--- config.mk ---
export PLATFORM = ihp-sg13g2
export DESIGN_NAME = pk_decode_ctrl
export DESIGN_NICKNAME = d
export VERILOG_FILES = /design/src/rtl/pk_decode_ctrl.sv
export SDC_FILE = /design/constraint.sdc
export NUM_CORES = 1
export LEC_CHECK = 0
export BUFFER_PORTS_ARGS = -buffer_cell sg13g2_buf_2
export CORE_ASPECT_RATIO = 0.6
export CORE_MARGIN = 25
export CORE_UTILIZATION = 55
export DETAILED_ROUTE_END_ITERATION = 10
export GPL_TIMING_DRIVEN = 0
export PLACE_DENSITY = 0.91
export SYNTH_ARGS = -nofsm -noshare
export SYNTH_HDL_FRONTEND = slang
export SYNTH_SLANG_ARGS = --single-unit
--- constraint.sdc ---
create_clock -name clk -period 1.9 [get_ports clk]
set_clock_uncertainty 0.15 [all_clocks]
set_input_delay 0.19 -clock clk [delete_from_list [all_inputs] [get_ports clk]]
set_output_delay 0.19 -clock clk [all_outputs]
set_load 0.1 [all_outputs]
--- src/rtl/pk_decode_ctrl.sv ---
// rtl/pk_decode_ctrl.sv - ML-DSA pk decoder: rho capture plus one shared 10-bit t1 bit-unpacker
// Optional framing check: PK_DECODE_CTRL_LEN_CHECK_EN
module pk_decode_ctrl #(
  parameter int K = 8,
  parameter int D = 13,
  parameter int Q = 8380417,
  localparam int COEF_W = $clog2(Q) - D,
  localparam int POLY_BYTES = 32 * COEF_W,
  localparam int PK_BYTES = 32 + K * POLY_BYTES,
  localparam int PW = (K > 1) ? $clog2(K) : 1
) (
  input  logic              clk,
  input  logic              rst,
  input  logic              start,
  output logic              busy,
  output logic              done,
  input  logic [7:0]        in_data,
  input  logic              in_valid,
  output logic              in_ready,
  input  logic              in_last,
  output logic [255:0]      rho,
  output logic              rho_valid,
  output logic [COEF_W-1:0] coef,
  output logic              coef_valid,
  input  logic              coef_ready,
  output logic [PW-1:0]     coef_poly,
  output logic [7:0]        coef_idx,
  output logic              coef_last,
  output logic              err
);

  localparam int ACC_W = COEF_W + 7;
  localparam int AC_W  = $clog2(ACC_W + 1);
  localparam int CNT_W = $clog2(PK_BYTES + 1);

  typedef enum logic [1:0] {S_IDLE, S_RHO, S_T1, S_DONE} state_t;

  state_t             state, state_next;
  logic [ACC_W-1:0]   acc;
  logic [AC_W-1:0]    acc_cnt;
  logic [CNT_W-1:0]   byte_cnt;
  logic               byte_acc, coef_hs;

  assign byte_acc = in_valid && in_ready;
  assign coef_hs  = coef_valid && coef_ready;

  always_ff @(posedge clk) begin
    if (rst) state <= S_IDLE;
    else     state <= state_next;
  end

  always_comb begin
    state_next = state;
    case (state)
      S_IDLE: if (start) state_next = S_RHO;
      S_RHO:  if (byte_acc && byte_cnt == CNT_W'(31)) state_next = S_T1;
      S_T1:   if (coef_hs && coef_last) state_next = S_DONE;
      S_DONE: state_next = S_IDLE;
      default: state_next = S_IDLE;
    endcase
  end

  // Handshake outputs depend only on registered state, so they are glitch-free.
  always_comb begin
    busy       = (state == S_RHO) || (state == S_T1);
    done       = (state == S_DONE);
    in_ready   = (state == S_RHO) || ((state == S_T1) && (acc_cnt < AC_W'(COEF_W)));
    coef_valid = (state == S_T1) && (acc_cnt >= AC_W'(COEF_W));
    coef       = acc[COEF_W-1:0];
    coef_last  = coef_valid && (coef_poly == PW'(K - 1)) && (coef_idx == 8'd255);
  end

  // Accept and emit are exclusive: in_ready and coef_valid split on acc_cnt.
  always_ff @(posedge clk) begin
    if (rst) begin
      rho       <= '0;
      rho_valid <= 1'b0;
      acc       <= '0;
      acc_cnt   <= '0;
      byte_cnt  <= '0;
      coef_poly <= '0;
      coef_idx  <= '0;
    end else begin
      case (state)
        S_IDLE: begin
          if (start) begin
            rho       <= '0;
            rho_valid <= 1'b0;
            acc       <= '0;
            acc_cnt   <= '0;
            byte_cnt  <= '0;
            coef_poly <= '0;
            coef_idx  <= '0;
          end
        end
        S_RHO: begin
          if (byte_acc) begin
            rho[{byte_cnt[4:0], 3'b000} +: 8] <= in_data;
            byte_cnt <= byte_cnt + CNT_W'(1);
            if (byte_cnt == CNT_W'(31)) rho_valid <= 1'b1;
          end
        end
        S_T1: begin
          if (byte_acc) begin
            acc      <= acc | (ACC_W'(in_data) << acc_cnt);
            acc_cnt  <= acc_cnt + AC_W'(8);
            byte_cnt <= byte_cnt + CNT_W'(1);
          end else if (coef_hs) begin
            acc      <= acc >> COEF_W;
            acc_cnt  <= acc_cnt - AC_W'(COEF_W);
            coef_idx <= coef_idx + 8'd1;
            if (coef_idx == 8'd255)
              coef_poly <= (coef_poly == PW'(K - 1)) ? '0 : coef_poly + PW'(1);
          end
        end
        default: ;
      endcase
    end
  end

`ifdef PK_DECODE_CTRL_LEN_CHECK_EN
  logic err_q;
  always_ff @(posedge clk) begin
    if (rst) err_q <= 1'b0;
    else     err_q <= byte_acc && (in_last != (byte_cnt == CNT_W'(PK_BYTES - 1)));
  end
  assign err = err_q;
`else
  logic unused_in_last;
  assign unused_in_last = in_last;
  assign err = 1'b0;
`endif

endmodule

# ---- After elaboration in Yosys (flattened, before gate mapping)
# Index checks and enable logic that the tools add are counted.
dict set report totals {
  latchBits 0
  regBits 304
  memories 0
  romBits 0
  ramBits 0
}
dict set report op_classes {
  n_reduce_logical 22
  mul 0
  n_lt_le_gt_ge 2
  div_mod_pow 0
  muxes 33
  eq_ne 16
  bitwise 1
  n_shift 3
  add_sub_neg 6
}
# cell n
set ops {}
lappend ops {{$mux W256} 2}
lappend ops {{$pmux W256 S2} 1}
lappend ops {{$bwmux W256} 1}
lappend ops {{$shift A8 B10 Y256 const A} 1}
lappend ops {{$shiftx A8 B10 Y256} 1}
lappend ops {{$mux W17} 3}
lappend ops {{$pmux W17 S2} 1}
lappend ops {{$mux W12} 2}
lappend ops {{$mux W8} 3}
lappend ops {{$pmux W12 S2} 1}
lappend ops {{$or A17 B17 Y17} 1}
lappend ops {{$shl A8 B5 Y17} 1}
lappend ops {{$pmux W8 S2} 1}
lappend ops {{$mux W3} 5}
lappend ops {{$mux W5} 3}
lappend ops {{$add A12 B1 Y12 const B} 1}
lappend ops {{$eq A12 B5 Y1 const B} 1}
lappend ops {{$ne A2 B2 Y1 const B} 6}
lappend ops {{$reduce_and A3 Y1} 4}
lappend ops {{$neg A8 Y10} 1}
lappend ops {{$pmux W5 S2} 1}
lappend ops {{$add A8 B1 Y8 const B} 1}
lappend ops {{$eq A8 B8 Y1 const B} 1}
lappend ops {{$logic_and A1 B1 Y1} 8}
lappend ops {{other kinds (21)} 32}

# ---- Logic depth before layout (Yosys ltp)
dict set report depth {
  word_depth 7
  ltp_mapped 10
  mapped_depth_nobuf 5
}

# ---- Least setup slack after synthesis
# Ideal clock, no wire load.
dict set report synth_path {
  path_kind {register to output}
  from {reg coef_idx[2]}
  to {out coef_last}
  t_required_ns 1.560
  stages_incl_launch_ff 7
  n_path_buf 2
  t_arrival_ns 2.103
  path_slack_ns -0.543
  cell_sequence {dfrbpq_1 > and4_1 > buf_1 > and2_1 > buf_1 > nand3_1 > nor3_1}
}
dict set report synth_between {
  elab_chain_len 2
}
# element line_no
set synth_rtl {}
lappend synth_rtl {{start, declared} 27} ;# output logic [7:0] coef_idx,
lappend synth_rtl {{start signal, assigned} 111} ;# coef_idx <= coef_idx + 8'd1;
lappend synth_rtl {{$eq A8 B8 Y1} 70} ;# coef_last = coef_valid && (coef_poly == PW'(K - 1)) && (coef_idx == 8'd255);
lappend synth_rtl {{$logic_and A1 B1 Y1} 70}
lappend synth_rtl {{end, declared} 28} ;# output logic coef_last,
# Every way passes these cells.

# ---- Worst setup path after layout
dict set report layout_path {
  from {reg byte_cnt[1]}
  to {reg rho[151]}
}
dict set report layout_between {
  elab_chain_len 5
  word_cells_on_any_way 6
  cone_classes {add/sub: 1; shift: 2; mux: 3}
}
# element line_no
set layout_rtl {}
lappend layout_rtl {{start, declared} 41} ;# logic [CNT_W-1:0] byte_cnt;
lappend layout_rtl {{start signal, assigned} 99} ;# byte_cnt <= byte_cnt + CNT_W'(1);
lappend layout_rtl {{start signal, assigned} 107} ;# byte_cnt <= byte_cnt + CNT_W'(1);
lappend layout_rtl {{$neg A8 Y10 *} 98} ;# rho[{byte_cnt[4:0], 3'b000} +: 8] <= in_data;
lappend layout_rtl {{$shiftx A8 B10 Y256 or $shift A8 B10 Y256 (tied branches)} 98}
lappend layout_rtl {{$bwmux W256 *} 98}
lappend layout_rtl {{$mux W256 *} 97} ;# if (byte_acc) begin
lappend layout_rtl {{$pmux W256 S2 *} 84} ;# case (state)
lappend layout_rtl {{end signal, assigned by index} 98}
lappend layout_rtl {{end, declared} 21} ;# output logic [255:0] rho,
# Mark *: on every way between the ends. The rest lies on a longest branch, timed or not. The select of a mux whose other input is x is not followed.
# A chain may end at the register's enable or synchronous reset.

==> run summary <==
DRT iter0 DRCs - 922
Clock share of power - 37.7%
Die ar. - 72300 µm²
Sequential share of the synthesized area - 57.0%
Min cycle time layout - 1840 ps
Max Fclk - 543 MHz
Cell variety after synth - 38
Top cell type by total area after synthesis - dfrbpq_1
Cts hold-fix bufs - 0
Seq pwr share - 57.7%
Final setup margin - 59.3 ps
Initial antenna violation count - 0
Mapped Area - 26100 µm²
Finish-stage setup viols - 0
Critical path fanouts, max - 8
Final Cycle Share - 96.9%
Worst VDD drop - 10800 µV
Syn. warnings - 1
IO buf count - 292
Clock slew at reported path FFs - 30 ps
Largest net degree at the start of global routing - 9
Max-cap violations - 0
Share of the synthesized area in the top cell type - 57.0%
Post-DP HPWL - 55800 µm
Vias in the first global route - 13500
Relative slew slack - 82.6%
Area grow syn2layout - 31.6%
Fill count - 2004
Row count - 44
Final Hold Viols - 0
GPL Wtd Cong - 0.566
Setup_tns - 0 ps
Synth area leaders - dfrbpq_1, o21ai_1, nand2_1, a21o_1, a21oi_1
Core ar. - 46600 µm²
Avg Cell Area, Syn - 16.9 µm²
Max-fanout violation count - 0
Vias - 13500
Post-DP Area - 31500 µm²
Measured slew at the worst slew-check pin - 435 ps
Post-Route WL - 71800 µm
Switching Power - 2.39 mW
Post-Place Cells - 2217
Synth Register Bits - 303
Status - finished clean
All-Layer GR Usage - 12.7%
Total grt overflow - 0
Post-Syn Instances - 1543
Worst reg2reg path depth - 13
Hold depth - 4
Clock root cell - buf_16
Hold crit path type - input port to flip-flop
Clock latency on the worst-skew pair - 270 ps
Starting Density - 55.9%
Most common cell after layout, fill and taps aside - buf_2
CTS Buffer Depth - 3
CP required - 1880 ps
Proportion of layout cells with a drive suffix above 1 - 23.1%
H-tree level count - 3
Height of the die - 219 µm
CP startpoint kind - flip-flop
DRC - 0
Detail Route Antenna Nets - 0
Vias per inst - 5.90
Static leakage - 1010 nW
Slew Viols, Final - 0
Commonest cells after routing, fill and taps aside - buf_2, tiehi, dfrbpq_1, nand2_1, o21ai_1
CTS tree - done
Drt pass-1 iters - 5
Setup CP Type - flip-flop to flip-flop
Sw frac - 15.9%
Clock tree sinks - 303
Setup Slack @ Placement - -229 ps
Tap cells - 0
Ant. Diodes - 0
CTS buffer count - 47
Final instance area - 34300 µm²
Die Span X - 331 µm
Arr. time, crit path - 1820 ps
Post-synth top flop - dfrbpq_1
Num ports - 298
Internal Power - 12.6 mW
NumNets Final - 2298
Total power - 15.0 mW
Crit end category - flip-flop
Wire length of the first global-routing pass - 105000 µm
WL/cell - 31.4 µm
Pwr per Cell Area - 437 nW/µm²
Combinational Power Share - 4.6%
Fin cells - 2285
==> per-layer routing <==
layer   wire [µm]  vias to the layer above  track usage (%)
Metal2      34900                     6285             30.3
Metal1          -                     6507                -
Metal3      32500                      650             20.8
Metal4       4210                       38            0.541
Metal5        291                        -           0.0619
==> area by class of cell <==
type	count	area, µm²	share of cell area [%]
sequential	303	14900	43.3
inverter	132	720	2.10
clock inverter	1	5.44	0.0159
multi-input combinational	952	9090	26.5
buffer	149	1450	4.22
clock buffer	49	2220	6.48
timing repair buffer	395	3740	10.9
tie	304	2210	6.43
==> registers in the layout, indices dropped and copies added (netlist names) <==
signal,cells
acc,17
acc_cnt,4
byte_cnt,12
coef_idx,8
coef_poly,3
rho,256
rho_valid,1
state,2
==> power by group through the flow <==
| stage | combinational [mW] | clock, mW | sequential [mW] |
|---|---|---|---|
| after global placement | 0.537 | 0 | 8.73 |
| after floorplan | 0.371 | 0 | 8.75 |
| after global routing | 0.734 | 5.88 | 8.66 |
| final | 0.683 | 5.66 | 8.66 |
| after detailed placement | 0.584 | 0 | 8.73 |
| after CTS | 0.605 | 5.66 | 8.66 |
==> worst max-delay path: stages, from the launching register on <==
cell,delay [ps]
dfrbpq_2,180
buf_8,70
buf_4,90
nor4_2,170
buf_8,130
xnor2_1,70
buf_4,90
buf_8,80
a221oi_1,210
buf_4,170
buf_8,80
buf_8,70
nand3_1,80
o21ai_1,70
==> cell usage after synthesis (3+ instances only) <==
library cell and n:
a221oi_1 20, a22oi_1 16, and4_1 6, nor2b_1 13
dfrbpq_1 303, a21oi_2 5, or2_1 11, nand3_1 66
buf_1 78, nand2_1 190, xnor2_1 6, buf_4 19
mux2_1 11, a21o_1 86, nand2b_1 41, buf_8 5
nor4_2 7, nand4_1 14, nor3_1 13, and2_1 24
nor2b_2 3, a21oi_1 87, buf_2 52, or3_1 7
nand3b_1 6, or4_1 6, nor2_1 105, nor2_2 15
nor3_2 6, inv_1 131, o21ai_1 181
==> through the flow <==
stage	util [%]	hold slack, ps
3_5_place_dp	67.6	125
6_report	73.6	65.2
5_1_grt	73.6	43.5
3_3_place_gp	66.3	117
2_1_floorplan	-	105
4_1_cts	72.7	43.0
==> what timing repair did <==
| action | 4_1_cts | 5_1_grt |
|---|---|---|
| setup buffers | 8 | 15 |
| pin swaps | 7 | 17 |
| setup endpoints to repair | 182 | 219 |
| resized for setup | 31 | 53 |
==> kinds of logic after synthesis <==
logic type                Yosys count  share of synthesized area (%)
other                               2                         0.0557
xor gates and xnor gates            8                          0.446
DFF                               303                           57.0
and+or+nand+nor                   538                           17.9
buffers and inverters             286                           8.26
AOI/OAI and AO/OA                 395                           15.6
muxes                              11                          0.766
==> worst paths after layout <==
path                                   from       end  slack, ps
worst max-delay path            byte_cnt[1]  rho[151]         60
worst min-delay path             in_data[0]  rho[144]         70
worst max register to register  byte_cnt[1]  rho[151]         60
worst min register to register     rho[253]  rho[253]        130
No activity file was read; power rests on OpenSTA's default activity.
